===== src/rtl/quad_home_ctrl.sv =====
// Homing controller for a quadrature axis: arms on start, waits for a fresh
// encoder index edge, captures the live count there and strobes a counter clear.
module quad_home_ctrl #(
    parameter int unsigned TIMEOUT = 50000000
) (
    input  logic        clk,
    input  logic        reset,
    input  logic        start,
    input  logic        abort,
    input  logic        index,
    input  logic [31:0] count,
    output logic        cnt_clear,
    output logic        busy,
    output logic        done,
    output logic        error,
    output logic [31:0] home_offset,
    output logic [7:0]  home_total
);

    typedef enum logic [1:0] {
        IDLE  = 2'd0,
        ARM   = 2'd1,
        SEEK  = 2'd2,
        CLEAR = 2'd3
    } state_t;

    localparam logic [31:0] TIMER_LAST = 32'(TIMEOUT - 1);

    state_t      state_q, state_d;
    logic        s1_q, s2_q, s3_q;
    logic [31:0] timer_q, timer_d;
    logic        done_q, done_d;
    logic        error_q, error_d;
    logic [31:0] offset_q, offset_d;
    logic [7:0]  total_q, total_d;

    logic idx_rise;
    logic timeout_hit;

    assign idx_rise    = s2_q & ~s3_q;
    assign timeout_hit = (timer_q == TIMER_LAST);

    always_comb begin
        state_d  = state_q;
        timer_d  = timer_q;
        done_d   = done_q;
        error_d  = error_q;
        offset_d = offset_q;
        total_d  = total_q;
        case (state_q)
            IDLE: begin
                if (start && !abort) begin
                    state_d = ARM;
                    done_d  = 1'b0;
                    error_d = 1'b0;
                    timer_d = '0;
                end
            end
            ARM: begin
                timer_d = timer_q + 32'd1;
                // Timeout beats advancing so the timer can never step past its limit.
                if (abort) begin
                    state_d = IDLE;
                end else if (timeout_hit) begin
                    state_d = IDLE;
                    error_d = 1'b1;
                end else if (!s2_q) begin
                    state_d = SEEK;
                end
            end
            SEEK: begin
                timer_d = timer_q + 32'd1;
                if (abort) begin
                    state_d = IDLE;
                end else if (idx_rise) begin
                    state_d  = CLEAR;
                    offset_d = count;
                end else if (timeout_hit) begin
                    state_d = IDLE;
                    error_d = 1'b1;
                end
            end
            CLEAR: begin
                state_d = IDLE;
                done_d  = 1'b1;
                if (total_q != 8'hFF) begin
                    total_d = total_q + 8'd1;
                end
            end
            default: state_d = IDLE;
        endcase
    end

    always_ff @(posedge clk) begin
        if (!reset) begin
            state_q  <= IDLE;
            s1_q     <= 1'b0;
            s2_q     <= 1'b0;
            s3_q     <= 1'b0;
            timer_q  <= '0;
            done_q   <= 1'b0;
            error_q  <= 1'b0;
            offset_q <= '0;
            total_q  <= '0;
        end else begin
            state_q  <= state_d;
            s1_q     <= index;
            s2_q     <= s1_q;
            s3_q     <= s2_q;
            timer_q  <= timer_d;
            done_q   <= done_d;
            error_q  <= error_d;
            offset_q <= offset_d;
            total_q  <= total_d;
        end
    end

    assign cnt_clear   = (state_q == CLEAR);
    assign busy        = (state_q != IDLE);
    assign done        = done_q;
    assign error       = error_q;
    assign home_offset = offset_q;
    assign home_total  = total_q;

endmodule


===== config.mk =====
export PLATFORM = ihp-sg13g2
export DESIGN_NAME = quad_home_ctrl
export DESIGN_NICKNAME = d
export VERILOG_FILES = /design/src/rtl/quad_home_ctrl.sv
export SDC_FILE = /design/constraint.sdc
export NUM_CORES = 1
export LEC_CHECK = 0
export ABC_AREA = 1
export BUFFER_PORTS_ARGS = -buffer_cell sg13g2_buf_2
export CAP_MARGIN = 40
export CORE_MARGIN = 20
export CORE_UTILIZATION = 50
export CTS_CLUSTER_SIZE = 8
export DETAILED_ROUTE_END_ITERATION = 8
export GPL_ROUTABILITY_DRIVEN = 0
export GPL_TIMING_DRIVEN = 0
export HOLD_SLACK_MARGIN = 0.05
export PLACE_DENSITY = 0.86
export SETUP_SLACK_MARGIN = 0.15
export SLEW_MARGIN = 20
export SYNTH_ARGS = -nofsm -noshare
export SYNTH_HDL_FRONTEND = slang
export SYNTH_SLANG_ARGS = --single-unit

===== constraint.sdc =====
create_clock -name clk -period 3.5 [get_ports clk]
set_clock_uncertainty 0.2 [all_clocks]
set_input_delay 0.7 -clock clk [delete_from_list [all_inputs] [get_ports clk]]
set_output_delay 0.7 -clock clk [all_outputs]
set_load 0.01 [all_outputs]

## After elaboration in Yosys (flattened, before gate mapping)

Index checks and enable logic that the tools add are counted.

- Flip-flop bits (word level): 79
- Bits of input ports: 37
- Output and inout bits: 44
- Word-level logic and storage cells: 56

- Add/subtract/negate cells: 2
- Eq/ne operators: 11
- Muxes and demuxes: 17
- Bitwise gates (word level): 3
- Reductions and logical operators: 14

Operators with widths:

| cell | number |
|---|---|
| $pmux W32 S2 | 1 |
| $add A32 B1 Y32 const B | 1 |
| $eq A32 B26 Y1 const B | 1 |
| $mux W32 | 1 |
| $mux W2 | 7 |
| $add A8 B1 Y8 const B | 1 |
| $ne A2 B2 Y1 const B | 4 |
| $ne A4 B4 Y1 const B | 2 |
| $ne A8 B8 Y1 const B | 1 |
| $pmux W2 S4 | 1 |
| $reduce_and A2 Y1 | 3 |
| $reduce_and A3 Y1 | 2 |
| $reduce_bool A2 Y1 | 3 |
| $mux W1 | 5 |
| $reduce_and A5 Y1 | 1 |
| $eq A2 B2 Y1 const B | 2 |
| $pmux W1 S3 | 1 |
| $reduce_bool A3 Y1 | 1 |
| $eq A2 B1 Y1 const B | 1 |
| $logic_not A2 Y1 | 1 |
| $not A1 Y1 | 2 |
| $pmux W1 S2 | 1 |
| $reduce_or A2 Y1 | 1 |
| $and A1 B1 Y1 | 1 |
| 2 further kinds | 2 |

## Longest topological paths before layout

Gate-level depths: netlist (run 1).

- Depth after elaboration: 5
- Gate-level depth with buffers: 15

## Least setup slack after synthesis (run 1)

Ideal clock, no wire load.

- Path type: reg-to-reg
- From: register timer_q[0]
- To: register timer_q[31]
- Library setup time: 0.118 ns
- Arrival: 1.802 ns
- Required time: 3.182 ns
- Setup slack: 1.381 ns
- Cell stages (with the launch flop): 16
- Period minus slack after synthesis: 2.119 ns
- Cell sequence: dfrbpq_1 -> nand2_2 -> nor2b_2 -> nand3_1 -> nor3_2 -> nand4_1 -> nor3_2 -> nand4_1 -> nor3_2 -> nand3_1 -> nor3_2 -> nand3_1 -> nand2_1 -> nand2_1 -> nand2_1 -> nor2b_1

- Longest elaborated chain between the ends: 2

RTL lines:

| what | RTL line | RTL |
|---|---|---|
| start: declaration | 31 | `logic [31:0] timer_q, timer_d;` |
| start signal: assignment | 110 | `timer_q <= timer_d;` |
| $add A32 B1 Y32 | 60, 72 |  |
| $pmux W32 S2 | 50 | `case (state_q)` |

No other way between the ends.
A chain may end at the register's enable or synchronous reset.

## Worst setup path in the final report (run 1)

Same ends and word-level chain as after synthesis.

==> results of run 1 <==
[layer usage]
metal | share of wire | global-route usage
Metal5 | 0.000073 | 0
Metal4 | 0.042 | 0
Metal2 | 0.53 | 0.199
Metal3 | 0.43 | 0.117
[state kept, by name, summed over array words and instances, names as in the netlist]
| signal | flops |
|---|---|
| state_q | 2 |
| timer_q | 32 |
| home_offset | 32 |
| home_total | 8 |
| error | 1 |
| s1_q | 1 |
| s2_q | 1 |
| s3_q | 1 |
| done | 1 |
[worst max-delay path: stages, from the launching register on]
cell	delay (ns)
dfrbpq_1	0.20
nand2_2	0.07
nor2b_2	0.10
nand3_1	0.18
nor3_2	0.12
nand4_1	0.27
nor3_2	0.19
nand4_1	0.25
nor3_2	0.19
nand3_1	0.19
nor3_2	0.20
nand3_1	0.14
nand2_1	0.06
nand2_1	0.05
nand2_1	0.04
nor2b_1	0.03
[metrics by stage]
stage	worst slack (ns)	total power [mW]	area [um2]	utilization
CTS	0.954	1.98	8750	0.658
detailed placement	0.983	1.41	8350	0.629
floorplan	1.38	1.35	7490	-
global placement	1.11	1.40	8210	0.618
global route	0.619	2.03	8750	0.658
finish	0.909	1.97	8750	0.658
[synthesized netlist by cell type, drive strengths merged]
cell and number:
nand3 17, a221oi 6, nor4 4, nand4 8
nor2 43, nand2b 2, a22oi 3, inv 82
nor3 20, and2 2, tiehi 1, nor2b 11
a21o 1, dfrbpq 79, nand2 49, nand3b 2
a21oi 58, o21ai 50, and4 1, buf 19
[cell families (layout without fill, tap and decap cells)]
kind of cell	Yosys count	in the layout	share of synthesized area
AOI/OAI and AO/OA	118	118	0.161
buffers and inverters	101	217	0.0854
DFF	79	79	0.559
other	1	79	0.00105
and+or+nand+nor	159	159	0.194
[power breakdown]
group	switching (mW)	internal, mW	total [mW]
registers	0.00770	1.24	1.25
clock network	0.223	0.344	0.568
logic	0.106	0.0478	0.154
[worst min path at each step]
stage,start,cells past startpoint,slack (ns),to
floorplan,s1_q$_SDFF_PN0_,2,0.04,s2_q$_SDFF_PN0_
global placement,s1_q$_SDFF_PN0_,2,0.05,s2_q$_SDFF_PN0_
detailed placement,s1_q$_SDFF_PN0_,2,0.05,s2_q$_SDFF_PN0_
CTS,s1_q$_SDFF_PN0_,2,0.06,s2_q$_SDFF_PN0_
global route,s1_q$_SDFF_PN0_,2,0.08,s2_q$_SDFF_PN0_
finish,s1_q$_SDFF_PN0_,2,0.06,s2_q$_SDFF_PN0_
[final cells by class]
class                           count  area, um2  share of cell area
Clock inverter                      1       5.44            0.000622
Tie cell                           79        573              0.0656
Multi-Input combinational cell    277       2460               0.281
Inverter                           82        446              0.0510
Buffer                             19        145              0.0166
Clock buffer                       17        392              0.0448
Sequential cell                    79       3870               0.443
Timing Repair Buffer               98        855              0.0977
[layout by cell type (no fill, tap or decap)]
cell       n
nor3_2     4
and2_1     2
a21o_1     1
dfrbpq_1  79
nor4_1     4
a221oi_1   6
a21oi_1   58
buf_2     79
o21ai_1   50
and4_1     1
nand2b_1   2
nor2b_2    1
nand2_1   48
buf_8     16
nor3_1    16
a22oi_1    3
buf_1     37
nand4_1    8
inv_1     83
nor2b_1   10
nand3b_1   2
nand3_1   17
buf_4      2
nand2_2    1
tiehi     79
nor2_1    43
==> metrics.md, run 1 <==
| Metric | Value |
|---|---|
| Initial Util | 0.522 |
| Max-fanout violation count | 1 |
| Routed WL | 13700 um |
| Fin Hold WS | 0.0620 ns |
| Final cell count without fillers | 652 |
| First-pass GRT wire length | 21400 um |
| Flops & latches, synth | 79 |
| Crit end category | flop |
| CTS Hold Bufs | 0 |
| Vias per inst | 5.52 |
| Via count | 3596 |
| Largest net degree at the start of global routing | 17 |
| Post-DR wirelength/cell | 21.0 um |
| Vias in the first global route | 3442 |
| Crit share post-route | 0.740 |
| Fmax | 0.386 GHz |
| # Post-CTS Setup Buffers | 0 |
| Metal4 wire len | 579 um |
| Clock buffer depth | 2 |
| CTS clk-pin slew, worst paths | 0.03 ns |
| CP Data Required Time | 3.51 ns |
| Top-level I/O count | 81 |
| Iter 0 DRT Violations | slightly below 200 |
| Share of cells above drive strength 1 | 0.158 |
| Core Area | 13300 um2 |
| Metal3 WL | 5900 um |
| Count of different cell masters after synthesis | 24 |
| Post-Route Setup TNS | 0 ns |
| Worst setup SP type | flop |
| Slew Limit Fails | 0 |
| Status | finished with violations |
| Synth Instances | about 460 |
| VDD IR-drop max | 2.80 mV |
| CTS resizes | 0 |
| Slew @ Worst Pin | about 0.28 ns |
| Die area | 24900 um2 |
| Clk Latency, worst-skew pair | 0.33 ns |
| CTS tree | done |
| WL Metal2 | 7220 um |
| DR pass1 iterations | 4 |
| Post-DP HPWL | 11100 um |
| N_taps | 0 |
| Pwr/cell area | 225 nW/um2 |
| Final Setup Violations | 0 |
| Fin. Hold Viols | 0 |
| Row Count | 30 |
| Crit path capture | timer_q[31]$_SDFFE_PN0P_ |
| Port Buffers | 79 |
| Max-slew headroom | 0.890 |
| Fill cells | 640 |
| WP data arrival | between 2 and 3 ns |
| Unrepaired setup endpoints after global routing | no |
| Die X | 158 um |
| Reg2reg end | timer_q[31]$_SDFFE_PN0P_ |
| CTS Sinks | 79 |
| H-tree levels | 4 |
| Reg2Reg Setup Slack | ~0.91 ns |
| Vert. Die Dim | 158 um |
| Leak | 330 nW |
| Synthesized area | 6930 um2 |
| Post-synthesis sequential area ratio | 0.559 |
| Initial antenna violation count | 0 |
| Yosys top cell by area | dfrbpq_1 |
| Gr usage total | 0.0766 |
| Cts bufs inserted | 17 |
| DRC | 0 |
| Failing checks | max-fanout violations |
| Antenna cell count | 0 |
| Reg2reg path depth | 15 |
| Minimum clock period | between 2 and 3 ns |
| Ranking of synthesized cells by area | dfrbpq_1 (56%), a21oi_1 (7.6%), o21ai_1 (6.5%) |
| NumNets Final | 690 |
| Clock root buffer | buf_4 |
| Share of the synthesized area in the top cell type | 0.559 |
| Grt ovf | 0 |
| Setup CP Type | flop to flop |
| Area delta synth->final | 26.2% |
| Syn Area/Cell | 15.1 um2 |
| Crit-path max FO | 6 |
| Ys Warns | 1 |
| Reg-to-Reg Start | timer_q[0]$_SDFFE_PN0P_ |
| Placed Cells incl. Taps | 634 |
| Critical path startpoint | timer_q[0]$_SDFFE_PN0P_ |
| Number of routed nets with antenna violations | 0 |
| Max-Cap Viols | 0 |
| Hold crit path type | flop to flop |
No activity file was read; power rests on OpenSTA's default activity.
==> inputs of run 2 (changes only) <==
--- a/config.mk
+++ b/config.mk
@@ -15,7 +15,7 @@
 export GPL_ROUTABILITY_DRIVEN = 0
 export GPL_TIMING_DRIVEN = 0
 export HOLD_SLACK_MARGIN = 0.05
-export PLACE_DENSITY = 0.86
+export PLACE_DENSITY = 0.89
 export SETUP_SLACK_MARGIN = 0.15
 export SLEW_MARGIN = 20
 export SYNTH_ARGS = -nofsm -noshare
==> constraint.sdc (replaced) <==
create_clock -name clk -period 2.32 [get_ports clk]
set_clock_uncertainty 0.2 [all_clocks]
set_input_delay 0.464 -clock clk [delete_from_list [all_inputs] [get_ports clk]]
set_output_delay 0.464 -clock clk [all_outputs]
set_load 0.01 [all_outputs]
==> run 2 against run 1 <==
Net effect: the run ends with max-fanout violations, negative setup slack unresolved; routed wire length up 13%; die area unchanged; maximum frequency increased by 9.3%; sequential share of layout area is 1.8 points lower; worst hold slack is essentially flat; utilization rose by 3.0 points; setup slack worse by 0.96 ns; critical path depth is 11 higher; critical endpoint is now timer_q[9]$_SDFFE_PN0P_; total power is 52% higher.
==> metrics.md, run 2 (synthesis results as in run 1) <==
| Metric | Value |
|---|---|
| Status | finished with violations |
| Failing checks | max-fanout violations, negative setup slack |
| Clock root buffer | buf_4 |
| Antenna cell count | 0 |
| CTS Sinks | 79 |
| Vias in the first global route | 3774 |
| CTS clk-pin slew, worst paths | roughly 0.030 ns |
| N_taps | 0 |
| NumNets Final | roughly 730 |
| Unrepaired setup endpoints after global routing | yes |
| Post-DR wirelength/cell | 22.3 um |
| Max-slew headroom | 0.906 |
| WP data arrival | 2.38 ns |
| Most common cell after layout, fill and taps aside | buf_2 |
| CTS tree | done |
| Commonest cells after routing, fill and taps aside | buf_2 (91), inv_1 (83), tiehi (79) |
| Worst setup SP type | flop |
| Routed WL | roughly 15000 um |
| DR pass1 iterations | 5 |
| Hold Crit Start | s1_q$_SDFF_PN0_ |
| Initial antenna violation count | 0 |
| Post-Route Setup TNS | -0.0806 ns |
| Internal | 2.47 mW |
| Top-level I/O count | 81 |
| Switching power | 0.531 mW |
| Initial Util | 0.522 |
| Pwr/cell area | 328 nW/um2 |
| First-pass GRT wire length | 24100 um |
| CP Data Required Time | ~2.3 ns |
| VDD IR-drop max | 3.14 mV |
| Fin. Hold Viols | 0 |
| Grt ovf | 0 |
| Core Area | roughly 13000 um2 |
| Clock buffer depth | 2 |
| Slew @ Worst Pin | 0.237 ns |
| Max-Cap Viols | 0 |
| Combinational share of power | 0.081 |
| Die area | roughly 25000 um2 |
| Critical path startpoint | timer_q[5]$_SDFFE_PN0P_ |
| Cts bufs inserted | 17 |
| Max-fanout violation count | 1 |
| Row Count | 30 |
| Crit share post-route | 1.02 |
| Crit end category | flop |
| Seq pwr share | 0.628 |
| Switching Share | 0.177 |
| Fmax | ~0.42 GHz |
| Clock power share | 0.290 |
| Power Total | 3.00 mW |
| Vias per inst | 5.57 |
| Reg-to-Reg Start | timer_q[5]$_SDFFE_PN0P_ |
| CTS Hold Bufs | 0 |
| Minimum clock period | 2.37 ns |
| Clk Latency, worst-skew pair | approximately 0.34 ns |
| Share of cells above drive strength 1 | 0.190 |
| H-tree levels | 4 |
| Hold crit path type | flop to flop |
| Crit-path max FO | 2 |
| Area delta synth->final | 32.0% |
| Port Buffers | 79 |
| Vert. Die Dim | 158 um |
| Leak | 313 nW |
| Setup CP Type | flop to flop |
| Via count | 3868 |
| Post-DP HPWL | 11400 um |
| Worst setup margin | -0.0512 ns |
| Reg2Reg Setup Slack | -0.05 ns |
| Number of routed nets with antenna violations | 0 |
| Gr usage total | 0.0878 |
| Slew Limit Fails | 0 |
| Largest net degree at the start of global routing | 17 |
| Die X | 158 um |
| Fin Hold WS | 0.0622 ns |
| DRC | 0 |
| Fin util | 0.689 |
| Final Setup Violations | 3 |
| Iter 0 DRT Violations | 298 |
## run 2: metrics by stage
step,setup slack (ns),instance area (um2),instances
after floorplan,0.201,7490,536
after global placement,-0.0934,8210,615
after detailed placement,-0.323,8350,634
after CTS,0.0942,9080,692
after global routing,-0.139,9140,695
final,-0.0512,9140,695
## run 2: cell type report
class                   count  area [um2]
tie cells                  79         573
plain buffers              19         145
clock buffers              17         392
fillers                   609        4140
repair buffers            141        1190
inverters                  82         446
clock inverters             1        5.44
multi-input cells         277        2510
flip-flops and latches     79        3880
## run 2: worst max-delay path: stages, from the launching register on
cell      delay (ns)
dfrbpq_2        0.19
nand2_2         0.07
nor2_2          0.08
nand3_1         0.09
buf_1           0.09
buf_2           0.08
buf_2           0.08
buf_2           0.08
buf_2           0.07
buf_2           0.07
buf_1           0.06
buf_1           0.06
buf_1           0.06
buf_1           0.07
buf_2           0.08
buf_2           0.08
buf_2           0.07
buf_1           0.06
buf_1           0.06
buf_1           0.06
buf_1           0.06
buf_1           0.06
buf_1           0.06
buf_2           0.08
nor2_2          0.08
a21oi_2         0.07
nor3_2          0.06
## run 2: power by group through the flow
stage	registers, mW	logic, mW	clock network, mW
4_1_cts	1.88	0.231	0.878
2_1_floorplan	1.90	0.132	0
6_report	1.89	0.244	0.871
5_1_grt	1.89	0.271	0.931
3_5_place_dp	1.90	0.228	0
3_3_place_gp	1.90	0.203	0
## run 2: routing by layer
metal | part of all wire | vias to the layer above | track usage | wire, um
Metal4 | 0.077 | 0 | 0.00747 | 1200
Metal2 | 0.52 | 1729 | 0.231 | 8020
Metal5 | 0 | - | 0 | 0
Metal1 | - | 1961 | - | -
Metal3 | 0.40 | 178 | 0.126 | 6270
## run 2: what timing repair did
item / CTS / global route
setup buffers: 40 / 3
pin swaps: 12 / 14
resized for setup: 13 / 16
setup endpoints to repair: 9 / 16
## run 2: worst paths after layout
check	end	cells after the start
worst max-delay path	timer_q[9]$_SDFFE_PN0P_	26
worst min-delay path	s2_q$_SDFF_PN0_	2
worst max register to register	timer_q[9]$_SDFFE_PN0P_	26
worst min register to register	s2_q$_SDFF_PN0_	2
==> inputs of run 3 (changes only) <==
--- a/config.mk
+++ b/config.mk
@@ -10,6 +10,7 @@
 export CAP_MARGIN = 40
 export CORE_MARGIN = 20
 export CORE_UTILIZATION = 50
+export CTS_BUF_LIST = sg13g2_buf_8
 export CTS_CLUSTER_SIZE = 8
 export DETAILED_ROUTE_END_ITERATION = 8
 export GPL_ROUTABILITY_DRIVEN = 0
==> run 3 against run 2 <==
Net effect: the flow still finishes with violations (max-fanout violations, negative setup slack); clock power rose by 1%; sequential cell count unchanged; sequential share of layout area is essentially flat; setup slack hardly changed; count of clock-buffer cells in the layout stayed put; maximum frequency about the same; combinational power about the same; die area unchanged; final cell count stayed put; critical path depth stayed put; routed wire length down 0.31%; critical path type unchanged; critical endpoint unchanged; largest power group unchanged.
==> metrics.md, run 3 (synthesis results as in run 1) <==
| Metric | Value |
|---|---|
| Status | finished with violations |
| Failing checks | max-fanout violations, negative setup slack |
| Crit share post-route | 1.02 |
| Antenna cell count | 0 |
| VDD IR-drop max | 3.13 mV |
| Final Setup Violations | 3 |
| Initial Util | 0.522 |
| Number of routed nets with antenna violations | 0 |
| Clock power share | 0.292 |
| Most common cell after layout, fill and taps aside | buf_2 |
| Post-DR wirelength/cell | between 20 and 25 um |
| CP Data Required Time | 2.22 ns |
| Clk Latency, worst-skew pair | 0.23 ns |
| Worst setup margin | -0.0510 ns |
| Max-slew headroom | 0.901 |
| Commonest cells after routing, fill and taps aside | buf_2 (91), inv_1 (83), tiehi (79) |
| First-pass GRT wire length | 24100 um |
| Max-Cap Viols | 0 |
| WP data arrival | 2.27 ns |
| Top-level I/O count | 81 |
| Fin Hold WS | 0.0610 ns |
| Worst setup SP type | flop |
| Crit end category | flop |
| Combinational share of power | 0.081 |
| Iter 0 DRT Violations | 284 |
| Largest net degree at the start of global routing | 17 |
| Gr usage total | 0.0875 |
| Grt ovf | 0 |
| Placed inst area | 8350 um2 |
| CTS clk-pin slew, worst paths | 0.03 ns |
| CTS tree | done |
| H-tree levels | 4 |
| Internal | 2.48 mW |
| Post-Route Setup TNS | -0.103 ns |
| Core Area | 13300 um2 |
| Vert. Die Dim | approximately 160 um |
| Crit-path max FO | 2 |
| Clock buffer depth | 2 |
| Fmax | 0.422 GHz |
| NumNets Final | 733 |
| Minimum clock period | 2.37 ns |
| Vias in the first global route | 3776 |
| Row Count | 30 |
| DRC | 0 |
| Slew @ Worst Pin | 0.247 ns |
| Initial antenna violation count | 0 |
| Switching power | around 0.53 mW |
| DR pass1 iterations | 4 |
| Pwr/cell area | about 330 nW/um2 |
| Via count | 3887 |
| Die X | 158 um |
| Clock root buffer | buf_8 |
| Share of cells above drive strength 1 | 0.188 |
| Cts bufs inserted | 17 |
| CTS Hold Bufs | 0 |
| Unrepaired setup endpoints after global routing | yes |
| Fin. Hold Viols | 0 |
| Power Total | 3.01 mW |
| Switching Share | 0.175 |
| Seq pwr share | 0.627 |
| N_taps | 0 |
| Final Cell Area | 9150 um2 |
| Slew Limit Fails | 0 |
| Vias per inst | approximately 5.6 |
| CTS Sinks | 79 |
| Die area | about 25000 um2 |
| Hold crit path type | flop to flop |
| Area delta synth->final | 32.0% |
| Leak | 314 nW |
| Port Buffers | slightly below 80 |
| Max-fanout violation count | 1 |
| Placed Cells incl. Taps | between 600 and 700 |
| Setup CP Type | flop to flop |
| Routed WL | about 15000 um |
| Post-DP HPWL | about 11000 um |
| Final cell count without fillers | 695 |
==> run 3: cell types whose count changed in the layout (fill, tap and decap cells not counted) <==
cell    delta
nor3_2     -1
nor3_1     +1
buf_8      +1
buf_4      -1
==> run 3: cell type report <==
class                      instances  area [um2]
buffer                            19         145
clock buffer                      17         401
clock inverter                     1        5.44
fill                             608        4140
inverter                          82         446
multi-input combinational        277        2510
sequential                        79        3880
tie                               79         573
timing repair buffer             141        1190
==> run 3: final timing paths <==
check / start / endpoint / slack (ns) / cells after the start
worst max-delay path: timer_q[5]$_SDFFE_PN0P_ / timer_q[9]$_SDFFE_PN0P_ / -0.05 / 26
worst min-delay path: s1_q$_SDFF_PN0_ / s2_q$_SDFF_PN0_ / 0.06 / 2
worst max register to register: timer_q[5]$_SDFFE_PN0P_ / timer_q[9]$_SDFFE_PN0P_ / -0.05 / 26
worst min register to register: s1_q$_SDFF_PN0_ / s2_q$_SDFF_PN0_ / 0.06 / 2
==> run 3: per-layer routing <==
| metal | routed length (um) | vias up | global-route usage |
|---|---|---|---|
| Metal4 | 1250 | 0 | 0.00747 |
| Metal2 | 7900 | 1759 | 0.230 |
| Metal5 | 0 | - | 0 |
| Metal1 | - | 1962 | - |
| Metal3 | 6300 | 166 | 0.126 |
==> run 3: power groups by stage <==
stage | registers (mW) | logic, mW | clock network, mW
floorplan | 1.90 | 0.132 | 0
global placement | 1.90 | 0.203 | 0
detailed placement | 1.90 | 0.228 | 0
CTS | 1.89 | 0.231 | 0.890
global route | 1.89 | 0.271 | 0.941
finish | 1.89 | 0.243 | 0.880
==> run 3: per-stage QoR <==
stage          utilization  setup WS [ns]
6_report             0.689        -0.0510
5_1_grt              0.689         -0.142
4_1_cts              0.684         0.0956
3_5_place_dp         0.629         -0.323
3_3_place_gp         0.618        -0.0934
2_1_floorplan            -          0.201
==> run 3: worst max-delay path: stages (launching register included) <==
cell and delay [ns]:
dfrbpq_2 0.19, nand2_2 0.07, nor2_2 0.08, nand3_1 0.09, buf_1 0.09, buf_2 0.07
buf_2 0.08, buf_2 0.08, buf_2 0.07, buf_2 0.07, buf_1 0.06, buf_1 0.07
buf_1 0.06, buf_1 0.07, buf_2 0.08, buf_2 0.08, buf_2 0.07, buf_1 0.06
buf_1 0.06, buf_1 0.06, buf_1 0.06, buf_1 0.06, buf_1 0.06, buf_2 0.09
nor2_2 0.08, a21oi_2 0.07, nor3_2 0.06
==> run 3: what timing repair did <==
action,in CTS,in global routing
setup buffers,39,4
endpoints found under the setup margin,9,15
resized for setup,13,15
cloned,0,0
pin swaps,12,14
